File: config.mk
export PLATFORM = ihp-sg13g2
export DESIGN_NAME = iram_loader
export DESIGN_NICKNAME = d
export VERILOG_FILES = /design/src/rtl/iram_loader.sv
export SDC_FILE = /design/constraint.sdc
export NUM_CORES = 1
export LEC_CHECK = 0
export BUFFER_PORTS_ARGS = -buffer_cell sg13g2_buf_2
export CORE_ASPECT_RATIO = 1.1
export CORE_MARGIN = 20
export CORE_UTILIZATION = 53
export CTS_BUF_LIST = sg13g2_buf_4 sg13g2_buf_8 sg13g2_buf_16
export CTS_CLUSTER_DIAMETER = 200
export CTS_CLUSTER_SIZE = 6
export DETAILED_ROUTE_END_ITERATION = 10
export GPL_TIMING_DRIVEN = 0
export PLACE_DENSITY_LB_ADDON = 0.1
export SETUP_SLACK_MARGIN = 0.4
export SYNTH_ARGS = -nofsm -noshare
export SYNTH_HDL_FRONTEND = slang
export SYNTH_SLANG_ARGS = --single-unit
File: constraint.sdc
create_clock -name clk -period 1.4 [get_ports clk]
set_input_delay 0.42 -clock clk [delete_from_list [all_inputs] [get_ports clk]]
set_output_delay 0.42 -clock clk [all_outputs]
set_load 0.1 [all_outputs]
File: src/rtl/iram_loader.sv
// iram_loader
// Boot-time program loader for the instruction RAM. A byte stream of the form
// LEN_HI, LEN_LO, N*BYTES_W data bytes (MSB first per word), checksum is
// packed into DATA_W-bit words and written to IRAM from address 0. The core is
// held in reset until the whole image has been received and the XOR checksum
// of the data bytes matches.
//
// Ports
//   clk         single clock, all state on the rising edge
//   reset       asynchronous, active-low; clears all state while 0
//   start       one-cycle pulse; restarts a load, only honoured in DONE/ERROR
//   rx_data     stream byte
//   rx_valid    rx_data is valid
//   rx_ready    loader accepts a byte (transfer = rx_valid & rx_ready)
//   iram_addr   IRAM write address (holds its last value outside WRITE)
//   iram_data   IRAM write data    (holds its last value outside WRITE)
//   iram_wren   IRAM write strobe, one cycle per word
//   core_reset  active-high reset to the core; low only in DONE
//   done        image loaded and verified
//   error       checksum mismatch (sticky until start or reset)

module iram_loader #(
    parameter int DATA_W  = 24,
    parameter int BYTES_W = 3,
    parameter int ADDR_W  = 16
) (
    input  logic              clk,
    input  logic              reset,
    input  logic              start,
    input  logic [7:0]        rx_data,
    input  logic              rx_valid,
    output logic              rx_ready,
    output logic [ADDR_W-1:0] iram_addr,
    output logic [DATA_W-1:0] iram_data,
    output logic              iram_wren,
    output logic              core_reset,
    output logic              done,
    output logic              error
);

    localparam logic [2:0] S_IDLE   = 3'd0;
    localparam logic [2:0] S_LEN_HI = 3'd1;
    localparam logic [2:0] S_LEN_LO = 3'd2;
    localparam logic [2:0] S_DATA   = 3'd3;
    localparam logic [2:0] S_WRITE  = 3'd4;
    localparam logic [2:0] S_CHECK  = 3'd5;
    localparam logic [2:0] S_DONE   = 3'd6;
    localparam logic [2:0] S_ERROR  = 3'd7;

    localparam int CNT_W = $clog2(BYTES_W + 1);
    localparam logic [CNT_W-1:0] LAST_BYTE = CNT_W'(BYTES_W - 1);

    logic [2:0]        state_q,     state_d;
    logic [15:0]       len_q,       len_d;
    logic [ADDR_W-1:0] addr_q,      addr_d;
    logic [CNT_W-1:0]  cnt_q,       cnt_d;
    logic [7:0]        csum_q,      csum_d;
    logic [DATA_W-1:0] shift_q,     shift_d;
    logic [ADDR_W-1:0] iram_addr_q, iram_addr_d;
    logic [DATA_W-1:0] iram_data_q, iram_data_d;

    logic accept;

    // Handshake and status outputs are pure decodes of the current state.
    always_comb begin
        rx_ready   = (state_q == S_LEN_HI) || (state_q == S_LEN_LO) ||
                     (state_q == S_DATA)   || (state_q == S_CHECK);
        iram_wren  = (state_q == S_WRITE);
        core_reset = (state_q != S_DONE);
        done       = (state_q == S_DONE);
        error      = (state_q == S_ERROR);
        accept     = rx_valid && rx_ready;
    end

    assign iram_addr = iram_addr_q;
    assign iram_data = iram_data_q;

    // Next-state logic. The IRAM address/data registers are loaded only on the
    // transition into WRITE, so they stay stable while the next word is being
    // shifted in and nothing downstream needs to look at them outside WRITE.
    always_comb begin
        state_d     = state_q;
        len_d       = len_q;
        addr_d      = addr_q;
        cnt_d       = cnt_q;
        csum_d      = csum_q;
        shift_d     = shift_q;
        iram_addr_d = iram_addr_q;
        iram_data_d = iram_data_q;

        case (state_q)
            S_IDLE: state_d = S_LEN_HI;

            S_LEN_HI: begin
                if (accept) begin
                    len_d[15:8] = rx_data;
                    csum_d      = 8'h00;
                    addr_d      = '0;
                    cnt_d       = '0;
                    state_d     = S_LEN_LO;
                end
            end

            S_LEN_LO: begin
                if (accept) begin
                    len_d[7:0] = rx_data;
                    // A zero-length image goes straight to the checksum byte.
                    state_d    = ({len_q[15:8], rx_data} == 16'd0) ? S_CHECK : S_DATA;
                end
            end

            S_DATA: begin
                if (accept) begin
                    shift_d = {shift_q[DATA_W-9:0], rx_data};
                    csum_d  = csum_q ^ rx_data;
                    if (cnt_q == LAST_BYTE) begin
                        cnt_d       = '0;
                        iram_data_d = {shift_q[DATA_W-9:0], rx_data};
                        iram_addr_d = addr_q;
                        state_d     = S_WRITE;
                    end else begin
                        cnt_d = cnt_q + CNT_W'(1);
                    end
                end
            end

            S_WRITE: begin
                addr_d  = addr_q + ADDR_W'(1);
                state_d = (addr_q == ADDR_W'(len_q - 16'd1)) ? S_CHECK : S_DATA;
            end

            S_CHECK: begin
                if (accept) begin
                    state_d = (rx_data == csum_q) ? S_DONE : S_ERROR;
                end
            end

            S_DONE, S_ERROR: begin
                if (start) begin
                    state_d = S_LEN_HI;
                end
            end

            default: state_d = S_IDLE;
        endcase
    end

    always_ff @(posedge clk or negedge reset) begin
        if (!reset) begin
            state_q     <= S_IDLE;
            len_q       <= '0;
            addr_q      <= '0;
            cnt_q       <= '0;
            csum_q      <= '0;
            shift_q     <= '0;
            iram_addr_q <= '0;
            iram_data_q <= '0;
        end else begin
            state_q     <= state_d;
            len_q       <= len_d;
            addr_q      <= addr_d;
            cnt_q       <= cnt_d;
            csum_q      <= csum_d;
            shift_q     <= shift_d;
            iram_addr_q <= iram_addr_d;
            iram_data_q <= iram_data_d;
        end
    end

endmodule

---- Yosys cells after proc, flatten, opt, wreduce, memory -nomap -nowiden ----
Cells that the tools add are included.
word-level totals
  register bits after elaboration ......... 101
  input port bits ......................... 12
  output and inout port bits .............. 45
  logic and storage cells ................. 65
operators by class
  add/subtract/negate cells ............... 3
  equal/unequal tests ..................... 17
  mux-type cells .......................... 19
  bitwise operators ....................... 1
  reductions and logical operators ........ 16
operator list
  kind                                                                   count
  16-bit one-hot mux with 2 select lines                                 1
  3-bit two-way mux                                                      8
  3-bit one-hot mux with 7 select lines                                  1
  16-bit by 1-bit adder with 16-bit output (second input constant)       1
  16-bit == test                                                         1
  16-bit zero test                                                       1
  16-bit two-way mux                                                     1
  8-bit two-way mux                                                      2
  8-bit one-hot mux with 2 select lines                                  1
  16-bit by 1-bit subtractor with 16-bit output (second input constant)  1
  3-bit == test (second input constant)                                  4
  2-bit inequality test (second input constant)                          5
  8-bit == test                                                          1
  2-bit AND reduction                                                    4
  8-bit bitwise XOR                                                      1
  3-bit by 2-bit == test with 1-bit output (second input constant)       2
  2-bit two-way mux                                                      3
  3-bit AND reduction                                                    2
  6-bit AND reduction                                                    1
  2-bit one-hot mux with 2 select lines                                  1
  2-bit nonzero test                                                     2
  3-bit by 1-bit == test with 1-bit output (second input constant)       1
  3-bit zero test                                                        1
  1-bit logical OR                                                       3
  7 further kinds                                                        7

---- Longest topological paths before layout ----
Gate-level depths: netlist of run 1.
  depth in word-level cells ............... 7
  mapped depth ............................ 9
  depth with buffers taken out ............ 6

---- Least setup slack after synthesis of run 1 ----
Ideal clock, no wire load.
  path type ............................... flip-flop to output port
  from .................................... register state_q[2]
  to ...................................... output done
  arrival ................................. 1.424 ns
  data required time ...................... 0.980 ns
  slack ................................... -0.444 ns
  cell stages (with the launch flop) ...... 5
  buffers on the path ..................... 1
  path through ............................ dfrbpq_1 -> buf_4 -> nand2_1 -> nand2b_1 -> inv_1
on the way
  longest elaborated chain between the ends .. 1
RTL lines
  what                    RTL line  RTL
  from (decl)             53        logic [2:0] state_q, state_d;
  from (signal assigned)  159       state_q <= state_d;
  3-bit == test           70        done = (state_q == S_DONE);
  to (decl)               37        output logic done,
No other way between the ends.

---- Final worst setup path of run 1 ----
  from .................................... register state_q[0]
  to ...................................... register addr_q[8]
on the way
  longest elaborated chain between the ends .. 7
  elaborated cells on any way between the ends .. 13
  classes of those cells .................. eq/ne: 6; mux: 1; reduce/logical: 6
RTL lines
  what                                                                                                  RTL line  RTL
  3-bit by 1-bit == test with 1-bit output or 3-bit by 2-bit == test with 1-bit output (tied branches)  66, 91
  1-bit logical OR (2 in series)                                                                        66        rx_ready = (state_q == S_LEN_HI) || (state_q == S_LEN_LO) ||
  1-bit logical OR                                                                                      67        (state_q == S_DATA) || (state_q == S_CHECK);
  1-bit logical AND                                                                                     72        accept = rx_valid && rx_ready;
  2-bit inequality test (no source line)                                                                --
  2-bit AND reduction (no source line)                                                                  --
  to (signal assigned)                                                                                  161       addr_q <= addr_d;
  to (decl)                                                                                             55        logic [ADDR_W-1:0] addr_q, addr_d;
Several ways; a longest one is shown, not always the timed one.
A chain may end at the register's enable or synchronous reset.

==> metrics, run 1 <==
result of the run finished with violations; failing checks max-fanout violations, negative setup slack; site row count 35; leakage power total about 380 nW; Cell Pwr Density ~1200 mW/mm²; R2R Path End addr_q[8]; number of vias after detailed routing 3,933; cell with the biggest individual delay on the critical path sg13g2_dfrbpq_2; number of buffers on the longest clock path 2; most frequent cell on the critical path sg13g2_buf_1; worst slack at placement -0.493 ns; number of hold-repair buffers added at the cts stage 0; vias in the first global route 3,978; number of well-tap cells placed 0; Max-Cap Viols 0; Die H 178 µm; net count of the finished layout just over 600; number of DRC markers in iteration 0 around 270; startpoint class of the critical path flip-flop; list of most frequent post-synthesis cells sg13g2_dfrbpq_1, sg13g2_mux2_1, sg13g2_o21ai_1, sg13g2_nand2b_1, sg13g2_inv_1; CTS tree built; number of antenna violations at the first check in global routing 0; most area-consuming cells after synthesis sg13g2_dfrbpq_1, sg13g2_mux2_1, sg13g2_o21ai_1; Core Area roughly 0.017 mm²; root buffer cell sg13g2_buf_4; clock-pin slew on the worst setup and hold paths about 0.04 ns; WL/cell between 30 and 40 µm; DRC violation count after routing 0; Worst Slack Setup Final -0.245 ns; post-synthesis cell count between 400 and 500; cell area after technology mapping about 0.0092 mm²; number of clock sinks ~100; shortest period the worst path allows 1.65 ns; htree depth 4; setup repair after global routing missed its margin yes; top flip-flop cell by instance count after synthesis sg13g2_dfrbpq_1; total count of max-transition violations in the final report 0; relative slew slack a little under 90%; hold path startpoint rx_data[4]; Final Hold Fails 0; number of port buffers 48; top-area cell type share of the netlist area 53.7%; largest clock skew in the final design around 0.0047 ns; drt total wl 19.0 mm; series of cell instances along the critical path buf_8 -> buf_8 -> nor2_2 -> nand2_2 -> buf_1 -> buf_1 -> buf_1 -> buf_1 -> buf_1 -> buf_1 -> buf_1 -> buf_2 -> nor2_2 -> nand4_1 -> nor2_1 -> mux2_1; Net Switching 0.00472 W; internal power contribution around 0.010 W; drt pass-1 iters 4; number of buffer and inverter stages on the critical path 10; register-to-register path setup slack -0.25 ns; first-pass GRT wire length ~28 mm; final number of setup-violating endpoints 44; Die W ~170 µm; transition at the pin with the smallest max-transition slack about 0.33 ns; pins over their fanout limit 1; instance area after placement between 0.01 and 0.015 mm²; number of CTS-inserted buffers 17; f_max just over 0.6 GHz; effective utilization at floorplan a little under three fifths; Warnings, synthesis 1; worst voltage drop across the vdd grid 25.6 mV; antenna fix cells 0; synthesis-to-layout area growth 40.4%; routed vias/inst roughly 6.4; Distinct cells, synth 35; share of layout cells above drive strength 1 31.7%; post-route fraction of the period consumed by the critical path 118%; share of power burned in combinational logic roughly two fifths; Critical Setup Path Class reg -> reg; sequential cell fraction of total power 41.6%; endpoint class of the critical path flip-flop; library cell with the largest summed area after synthesis sg13g2_dfrbpq_1; Hold Path End len_q[12]; Yosys reg bits 101; switching share of power 31.0%; portion of the post-synthesis area used by sequential elements 53.7%; combined global-route utilization of all metal layers 8.48%; Clk network pwr share between 15 and 20%; grt ovf 0; largest fanout on the critical path 3; Hold WC Path Type in -> reg; number of cells on the worst hold path 3; syn_area_per_cell approximately 20 µm²; startpoint of the worst-slack reg-to-reg timing path state_q[0]; critical path data required time approximately 1.8 ns; worst path arrival time just under 2 ns; half-perimeter wire length of the detailed placement result about 12 mm; depth of the worst register-to-register path 16; slowest stage delay, CP about 0.19 ns; number of routed nets with antenna violations 0; Die Footprint between 0.02 and 0.03 mm²; worst skew pair latency ~0.46 ns; dominant cell by count in the synthesized netlist sg13g2_dfrbpq_1; maximum number of pins on one net before global-route repair 17; Post-Syn Nets 467; final cell area excluding filler cells 0.0129 mm²; global placer's final weighted congestion 0.523; critical path's top delay family buffers and inverters; total I/O pin count 57
==> layer usage <==
layer / up-vias / global-route usage, % / wire length [µm]
Metal1: 1976 / - / -
Metal2: 1825 / 22.7 / 10600
Metal3: 130 / 12.4 / 7580
Metal5: - / 0 / 1
Metal4: 2 / 0.267 / 828
==> area by class of cell <==
class                      count  area, µm²
clock buffer                  17        740
timing repair buffer         133       2440
clock inverter                11       59.9
fill                         591       3650
inverter                      22        151
sequential                   101       5000
buffer                        39        764
multi-input combinational    293       3770
==> cell usage in the layout, fill, tap and decap left out, types with 2 or more instances in the layout <==
cell type / netlist / routed
sg13g2_mux2_2: 2 / 2
sg13g2_nor3_1: 6 / 4
sg13g2_inv_4: 0 / 3
sg13g2_and2_1: 3 / 3
sg13g2_a21oi_2: 0 / 2
sg13g2_buf_1: 20 / 61
sg13g2_buf_16: 0 / 49
sg13g2_nor4_1: 7 / 2
sg13g2_dfrbpq_1: 101 / 72
sg13g2_a22oi_1: 10 / 10
sg13g2_xor2_1: 7 / 7
sg13g2_inv_1: 21 / 28
sg13g2_or4_1: 3 / 3
sg13g2_or2_1: 2 / 2
sg13g2_nand2_1: 18 / 14
sg13g2_nor2b_1: 11 / 10
sg13g2_nor2_1: 17 / 12
sg13g2_mux2_1: 76 / 76
sg13g2_buf_4: 5 / 23
sg13g2_dfrbpq_2: 0 / 29
sg13g2_nand4_1: 9 / 9
sg13g2_a221oi_1: 4 / 4
sg13g2_nor2_2: 3 / 8
sg13g2_nand3_1: 14 / 14
sg13g2_buf_8: 10 / 30
sg13g2_or3_1: 2 / 2
sg13g2_nand2_2: 2 / 6
sg13g2_nor4_2: 5 / 10
sg13g2_o21ai_1: 31 / 31
sg13g2_and3_1: 2 / 2
sg13g2_buf_2: 4 / 26
sg13g2_a21oi_1: 9 / 7
sg13g2_xnor2_1: 16 / 16
sg13g2_a21o_1: 4 / 4
sg13g2_nand3b_1: 5 / 5
sg13g2_nor3_2: 0 / 2
sg13g2_nand2b_1: 23 / 22
==> cells by family after synthesis <==
| logic type | after synthesis | share of synthesized area (%) |
|---|---|---|
| simple gates | 134 | 14.3 |
| flops | 101 | 53.7 |
| mux | 78 | 15.4 |
| buf+inv | 61 | 6.64 |
| compound gates | 58 | 6.30 |
| xor+xnor | 23 | 3.63 |
==> worst max path at each step <==
stage,end,depth (start not counted),from
2_1_floorplan,done,4,state_q[1]
3_3_place_gp,iram_addr[10],1,reset
3_5_place_dp,iram_addr[2],10,rx_valid
4_1_cts,iram_wren,7,state_q[0]
5_1_grt,iram_wren,8,state_q[0]
6_report,addr_q[8],16,state_q[0]
==> sequential cells by signal, indices dropped and copies added (netlist names) <==
| signal | count |
|---|---|
| state_q | 3 |
| csum_q | 8 |
| shift_q | 16 |
| iram_data | 24 |
| len_q | 16 |
| addr_q | 16 |
| cnt_q | 2 |
| iram_addr | 16 |
==> stage by stage <==
stage               hold WS [ns]  TNS, ns  std cells  total power, W  utilization, %
global route               0.126    -6.73        616          0.0158            78.0
detailed placement         0.309   -24.39        534          0.0109            61.6
CTS                        0.131    -4.87        601          0.0146            73.9
floorplan                  0.295   -0.151        455         0.00989               -
global placement           0.306   -55.60        503          0.0107            60.2
finish                     0.149    -3.33        616          0.0152            78.0
==> power groups by stage <==
stage               Clock [W]  Sequential, W  Combinational, W
floorplan                   0        0.00752           0.00237
CTS                   0.00268        0.00624           0.00568
finish                0.00265        0.00633           0.00622
global placement            0        0.00610           0.00459
global route          0.00281        0.00643           0.00651
detailed placement          0        0.00613           0.00475
==> what timing repair did <==
| action | CTS | global route |
|---|---|---|
| pin swaps | 17 | 16 |
| endpoints found under the setup margin | 169 | 170 |
| setup buffers | 39 | 15 |
| gates resized for setup | 123 | 76 |
==> tightest hold or removal path: cells and delay by family <==
family | cells | cell delay, ns
simple gates | 1 | 0.04
compound gates | 1 | 0.04
buf+inv | 1 | 0.07
Note: power is estimated with default switching activity, not from simulation.
==> inputs of run 2 (changes only) <==
--- a/config.mk
+++ b/config.mk
@@ -15,6 +15,7 @@
 export DETAILED_ROUTE_END_ITERATION = 10
 export GPL_TIMING_DRIVEN = 0
 export PLACE_DENSITY_LB_ADDON = 0.1
+export RECOVER_POWER = 100
 export SETUP_SLACK_MARGIN = 0.4
 export SYNTH_ARGS = -nofsm -noshare
 export SYNTH_HDL_FRONTEND = slang
==> metrics, run 2 (same netlist as run 1, synthesis figures left out) <==
result of the run finished with violations (unchanged); failing checks max-fanout violations, negative setup slack (unchanged); drt total wl 19.0 mm (about the same); combined global-route utilization of all metal layers 8.48% (unchanged); Die W 166 µm (unchanged); relative slew slack 86.7% (about the same); Critical Setup Path Class reg -> out (was reg -> reg); endpoint class of the critical path output pin (was flip-flop); Core Area 0.0166 mm² (unchanged); global placer's final weighted congestion 0.523 (unchanged); number of well-tap cells placed 0 (unchanged); Filler Cells Inserted 596 (was 591); f_max 0.606 GHz (was 0.608 GHz); PnR Total Power 0.0152 W (about the same); effective utilization at floorplan 55.6% (unchanged); half-perimeter wire length of the detailed placement result 12.2 mm (unchanged); number of routed nets with antenna violations 0 (unchanged); cell with the biggest individual delay on the critical path sg13g2_dfrbpq_2 (unchanged); total area of multi-input combinational cells 0.00377 mm² (unchanged); vias in the first global route 3,978 (unchanged); end-of-flow core utilization 77.8% (was 78.0%); Final Hold Fails 0 (unchanged); total I/O pin count 57 (unchanged); number of buffers on the longest clock path 2 (unchanged); final cell area excluding filler cells 0.0129 mm² (about the same); number of buffer and inverter stages on the critical path 6 (was 10); number of DRC markers in iteration 0 261 (was 271); worst voltage drop across the vdd grid 25.7 mV (was 25.6 mV); Routed Metal2 length 10.4 mm (was 10.6 mm); Hold WC Path Type in -> reg (unchanged); first-pass GRT wire length 28.0 mm (unchanged); total count of max-transition violations in the final report 0 (unchanged); antenna fix cells 0 (unchanged); routed vias/inst 6.40 (was 6.38); length of routed Metal3 wiring 7.54 mm (was 7.58 mm); Worst Slack Setup Final -0.251 ns (was -0.245 ns); most used cells in the layout excluding fill and tap cells sg13g2_mux2_1, sg13g2_dfrbpq_1, sg13g2_buf_1, sg13g2_buf_16, sg13g2_o21ai_1 (unchanged); critical path's top delay family buffers and inverters (unchanged); startpoint class of the critical path flip-flop (unchanged); Die Footprint 0.0295 mm² (unchanged); number of CTS-inserted buffers 17 (unchanged); Cell Pwr Density 1180 mW/mm² (about the same); number of clock sinks 101 (unchanged); number of antenna violations at the first check in global routing 0 (unchanged); sequential cell area 0.00500 mm² (unchanged); number of port buffers 48 (unchanged); shortest period the worst path allows 1.65 ns (about the same); net count of the finished layout 619 (unchanged); number of hold-repair buffers added at the cts stage 0 (unchanged); Fin Setup TNS -3.58 ns (was -3.33 ns); worst skew pair latency 0.46 ns (about the same); leakage power total 381 nW (about the same); CTS tree built (unchanged); instance area after placement 0.0102 mm² (unchanged); setup repair after global routing missed its margin yes (unchanged); drt pass-1 iters 4 (unchanged); transition at the pin with the smallest max-transition slack 0.334 ns (about the same); critical path data required time 0.98 ns (was 1.75 ns); htree depth 4 (unchanged); post-route fraction of the period consumed by the critical path 118% (about the same); series of cell instances along the critical path buf_8 -> buf_8 -> nor2_2 -> nand2_2 -> buf_2 -> buf_8 -> inv_8 -> buf_16 (was buf_8 -> buf_8 -> nor2_2 -> nand2_2 -> buf_1 -> buf_1 -> buf_1 -> buf_1 -> buf_1 -> buf_1 -> buf_1 -> buf_2 -> nor2_2 -> nand4_1 -> nor2_1 -> mux2_1); largest clock skew in the final design 0.00336 ns (was 0.00472 ns); final number of setup-violating endpoints 44 (unchanged); maximum number of pins on one net before global-route repair 17 (unchanged); worst path arrival time 1.23 ns (was 1.99 ns); DRC violation count after routing 0 (unchanged); site row count 35 (unchanged); number of flip-flops in the largest register 24 (unchanged); share of layout cells above drive strength 1 30.8% (was 31.7%); slowest stage delay, CP 0.19 ns (about the same); grt ovf 0 (unchanged); Die H 178 µm (unchanged); most common library cell in the layout ignoring fill and taps sg13g2_mux2_1 (unchanged); number of vias after detailed routing 3,943 (was 3,933); Routed Metal4 length 1.13 mm (was 828 µm); Max-Cap Viols 0 (unchanged); pins over their fanout limit 1 (unchanged); synthesis-to-layout area growth 40.1% (was 40.4%); root buffer cell sg13g2_buf_4 (unchanged); largest fanout on the critical path 3 (unchanged); most frequent cell on the critical path sg13g2_buf_8 (was sg13g2_buf_1); WL/cell 30.9 µm (about the same); clock-pin slew on the worst setup and hold paths 0.04 ns (about the same)
[run 2: report_power, final]
group          total [W]  switching [W]  internal (W)
clock network    0.00265       0.000874       0.00177
registers        0.00633       0.000692       0.00564
logic            0.00620        0.00314       0.00306
total             0.0152        0.00471        0.0105
[run 2: what timing repair did]
action                                  in CTS  in global routing
pin swaps                                   17                 16
gates resized for setup                    123                 76
setup buffers                               39                 15
endpoints found under the setup margin     169                170
[run 2: worst paths after layout]
| check | startpoint | to | slack [ns] | cells after the start |
|---|---|---|---|---|
| max in group asynchronous | reset | shift_q[7] | 0.33 | 5 |
| worst min-delay path | rx_data[4] | len_q[12] | 0.15 | 3 |
| worst min register to register | shift_q[10] | iram_data[18] | 0.32 | 1 |
| worst max register to register | state_q[0] | addr_q[8] | -0.25 | 16 |
| min in group asynchronous | reset | shift_q[15] | 0.47 | 3 |
| worst max-delay path | state_q[0] | iram_wren | -0.25 | 8 |
[run 2: worst reg2reg max path, stage delays in order, from the launching register on]
cell and delay (ns):
sg13g2_dfrbpq_2 0.19, sg13g2_buf_8 0.07, sg13g2_buf_8 0.07, sg13g2_nor2_2 0.07, sg13g2_nand2_2 0.08, sg13g2_buf_1 0.08
sg13g2_buf_1 0.06, sg13g2_buf_1 0.07, sg13g2_buf_1 0.07, sg13g2_buf_1 0.07, sg13g2_buf_1 0.07, sg13g2_buf_1 0.06
sg13g2_buf_2 0.08, sg13g2_nor2_2 0.06, sg13g2_nand4_1 0.15, sg13g2_nor2_1 0.10, sg13g2_mux2_1 0.17
[run 2: per-layer routing]
metal / share of wire, % / up-vias / global-route usage [%]
Metal1: - / 1971 / -
Metal2: 54 / 1829 / 22.7
Metal3: 40 / 143 / 12.4
Metal4: 5.9 / 0 / 0.267
Metal5: 0 / - / 0
[run 2: metrics by stage]
stage / hold WS, ns / setup WS (ns) / cells
3_3_place_gp: 0.306 / -0.497 / 503
5_1_grt: 0.126 / -0.323 / 616
2_1_floorplan: 0.295 / -0.151 / 455
3_5_place_dp: 0.309 / -0.493 / 534
6_report: 0.145 / -0.251 / 616
4_1_cts: 0.131 / -0.227 / 601
[run 2: cell type report]
| class | instances | share of cell area, % |
|---|---|---|
| flip-flops and latches | 101 | 38.8 |
| multi-input cells | 293 | 29.2 |
| plain buffers | 39 | 5.79 |
| repair buffers | 133 | 18.8 |
| inverters | 22 | 1.17 |
| clock buffers | 17 | 5.74 |
| clock inverters | 11 | 0.464 |
==> inputs of run 3 (changes only) <==
--- a/config.mk
+++ b/config.mk
@@ -5,10 +5,11 @@
 export SDC_FILE = /design/constraint.sdc
 export NUM_CORES = 1
 export LEC_CHECK = 0
+export ABC_CLOCK_PERIOD_IN_PS = 1700
 export BUFFER_PORTS_ARGS = -buffer_cell sg13g2_buf_2
 export CORE_ASPECT_RATIO = 1.1
 export CORE_MARGIN = 20
-export CORE_UTILIZATION = 53
+export CORE_UTILIZATION = 55
 export CTS_BUF_LIST = sg13g2_buf_4 sg13g2_buf_8 sg13g2_buf_16
 export CTS_CLUSTER_DIAMETER = 200
 export CTS_CLUSTER_SIZE = 6
==> constraint.sdc (replaced) <==
create_clock -name clk -period 1.7 [get_ports clk]
set_input_delay 0.51 -clock clk [delete_from_list [all_inputs] [get_ports clk]]
set_output_delay 0.51 -clock clk [all_outputs]
set_load 0.1 [all_outputs]
==> metrics, run 3 (same netlist as run 1, synthesis figures left out) <==
pins over their fanout limit 1 (unchanged); antenna fix cells 0 (unchanged); effective utilization at floorplan 56.6% (was 55.6%); root buffer cell sg13g2_buf_4 (unchanged); Clk network pwr share 16.6% (was 17.4%); total I/O pin count 57 (unchanged); net count of the finished layout 658 (was 619); CTS tree built (unchanged); drt total wl 19.9 mm (was 19.0 mm); site row count 35 (unchanged); sequential cell fraction of total power 40.7% (was 41.7%); first-pass GRT wire length 27.8 mm (was 28.0 mm); Final Hold Fails 0 (unchanged); shortest period the worst path allows roughly 1.8 ns; number of well-tap cells placed 0 (unchanged); result of the run finished with violations (unchanged); number of DRC markers in iteration 0 211 (was 261); total area of multi-input combinational cells 0.00374 mm² (was 0.00377 mm²); number of cells on the worst hold path 2 (was 3); most used cells in the layout excluding fill and tap cells sg13g2_buf_1, sg13g2_mux2_1, sg13g2_buf_16, sg13g2_dfrbpq_1, sg13g2_dfrbpq_2 (was sg13g2_mux2_1, sg13g2_dfrbpq_1, sg13g2_buf_1, sg13g2_buf_16, sg13g2_o21ai_1); Die Footprint 0.0287 mm² (was 0.0295 mm²); number of antenna violations at the first check in global routing 0 (unchanged); startpoint class of the critical path flip-flop (unchanged); end-of-flow core utilization 83.0% (was 77.8%); number of CTS-inserted buffers 17 (unchanged); Core Area 0.0163 mm² (was 0.0166 mm²); relative slew slack 86.9% (was 86.7%); Filler Cells Inserted 474 (was 596); worst voltage drop across the vdd grid 17.8 mV (was 25.7 mV); synthesis-to-layout area growth 46.5% (was 40.1%); maximum number of pins on one net before global-route repair 17 (unchanged); grt ovf 0 (unchanged); combined global-route utilization of all metal layers 8.59% (was 8.48%); clock-pin slew on the worst setup and hold paths 0.04 ns (about the same); Net Switching 0.00401 W (was 0.00471 W); critical path data required time 2.03 ns (was 0.98 ns); largest fanout on the critical path 2 (was 3); Die H 176 µm (was 178 µm); most common library cell in the layout ignoring fill and taps sg13g2_buf_1 (was sg13g2_mux2_1); Hold WC Path Type in -> reg (unchanged); DRC violation count after routing 0 (unchanged); Worst Slack Setup Final -0.127 ns (was -0.251 ns); switching share of power 30.7% (was 31.0%); worst skew pair latency 0.46 ns (about the same); number of routed nets with antenna violations 0 (unchanged); Cell Pwr Density 967 mW/mm² (was 1180 mW/mm²); failing checks max-fanout violations, negative setup slack (unchanged); final number of setup-violating endpoints 5 (was 44); leakage power total 352 nW (was 381 nW); endpoint class of the critical path flip-flop (was output pin); internal power contribution 0.00904 W (was 0.0105 W); number of clock sinks 101 (unchanged); half-perimeter wire length of the detailed placement result 12.1 mm (was 12.2 mm); f_max 0.547 GHz; routed vias/inst 6.23 (was 6.40); number of hold-repair buffers added at the cts stage 0 (unchanged); worst path arrival time 2.16 ns (was 1.23 ns); depth of the worst register-to-register path 22 (was 16); vias in the first global route 4,044 (was 3,978); number of flip-flops in the largest register 24 (unchanged); drt pass-1 iters 4 (unchanged); post-route fraction of the period consumed by the critical path 107%; number of vias after detailed routing 4,082 (was 3,943); global placer's final weighted congestion 0.505 (was 0.523); largest clock skew in the final design 0.00873 ns (was 0.00336 ns); number of port buffers 48 (unchanged); Die W 163 µm (was 166 µm); Fin Setup TNS -0.304 ns (was -3.58 ns); transition at the pin with the smallest max-transition slack 0.328 ns (was 0.334 ns); WL/cell 30.4 µm (was 30.9 µm); share of layout cells above drive strength 1 29.0% (was 30.8%); sequential cell area 0.00503 mm² (was 0.00500 mm²); Max-Cap Viols 0 (unchanged); setup repair after global routing missed its margin yes (unchanged); total count of max-transition violations in the final report 0 (unchanged); number of buffers on the longest clock path 2 (unchanged); htree depth 4 (unchanged); Critical Setup Path Class reg -> reg (was reg -> out); share of power burned in combinational logic 42.7% (was 40.9%)
-- run 3: changes by cell type in the layout (fill, tap and decap cells not counted), sizes merged --
| cell | previous run | this run |
|---|---|---|
| buf | 189 | 228 |
-- run 3: per-layer routing --
metal   track usage (%)  up-vias  routed length (µm)
Metal1                -     2048                   -
Metal2             22.0     1909               11100
Metal3             12.8      125                7780
Metal4            0.661        0                 982
Metal5                0        -                   0
-- run 3: layout make-up --
type	instances	area share, %
sequential	101	37.2
multi-input combinational	293	27.8
clock inverter	11	0.444
buffer	39	4.49
inverter	22	1.06
clock buffer	17	5.49
timing repair buffer	172	23.5
-- run 3: critical path: stages (launching register included) --
cell,delay [ns]
sg13g2_dfrbpq_2,0.19
sg13g2_buf_8,0.08
sg13g2_buf_16,0.07
sg13g2_nor2_2,0.08
sg13g2_nand2_2,0.08
sg13g2_buf_1,0.08
sg13g2_buf_1,0.06
sg13g2_buf_1,0.07
sg13g2_buf_1,0.07
sg13g2_buf_1,0.07
sg13g2_buf_1,0.07
sg13g2_buf_1,0.07
sg13g2_buf_1,0.07
sg13g2_buf_1,0.07
sg13g2_buf_1,0.07
sg13g2_buf_1,0.06
sg13g2_buf_1,0.06
sg13g2_buf_1,0.06
sg13g2_buf_1,0.07
sg13g2_buf_2,0.09
sg13g2_nor2_2,0.06
sg13g2_o21ai_1,0.06
sg13g2_o21ai_1,0.05
-- run 3: what timing repair did --
action	4_1_cts	5_1_grt
pin swaps	16	25
setup buffers	40	54
gates cloned	0	0
resized for setup	181	63
endpoints found under the setup margin	125	117
-- run 3: final timing paths --
path	startpoint	endpoint	slack, ns
max	state_q[1]	addr_q[1]	-0.13
min	rx_data[6]	shift_q[6]	0.25
max reg2reg	state_q[1]	addr_q[1]	-0.13
min reg2reg	shift_q[14]	shift_q[14]	0.33
max in group asynchronous	reset	shift_q[1]	0.48
min in group asynchronous	reset	iram_addr[14]	0.52
-- run 3: power by group through the flow --
stage / combinational [W] / clock, W / sequential [W]
global placement: 0.00370 / 0 / 0.00502
finish: 0.00557 / 0.00217 / 0.00531
floorplan: 0.00187 / 0 / 0.00619
global route: 0.00585 / 0.00229 / 0.00538
CTS: 0.00465 / 0.00219 / 0.00517
detailed placement: 0.00383 / 0 / 0.00505
-- run 3: stage by stage --
stage	instances	instance area (µm²)	total power, W	setup slack, ns	hold WS (ns)
detailed placement	533	10000	0.00887	-0.293	0.309
floorplan	455	9350	0.00806	0.0592	0.296
global route	655	13500	0.0135	-0.223	0.237
finish	655	13500	0.0131	-0.127	0.255
global placement	503	9780	0.00872	-0.282	0.307
CTS	601	12200	0.0120	0.000537	0.246
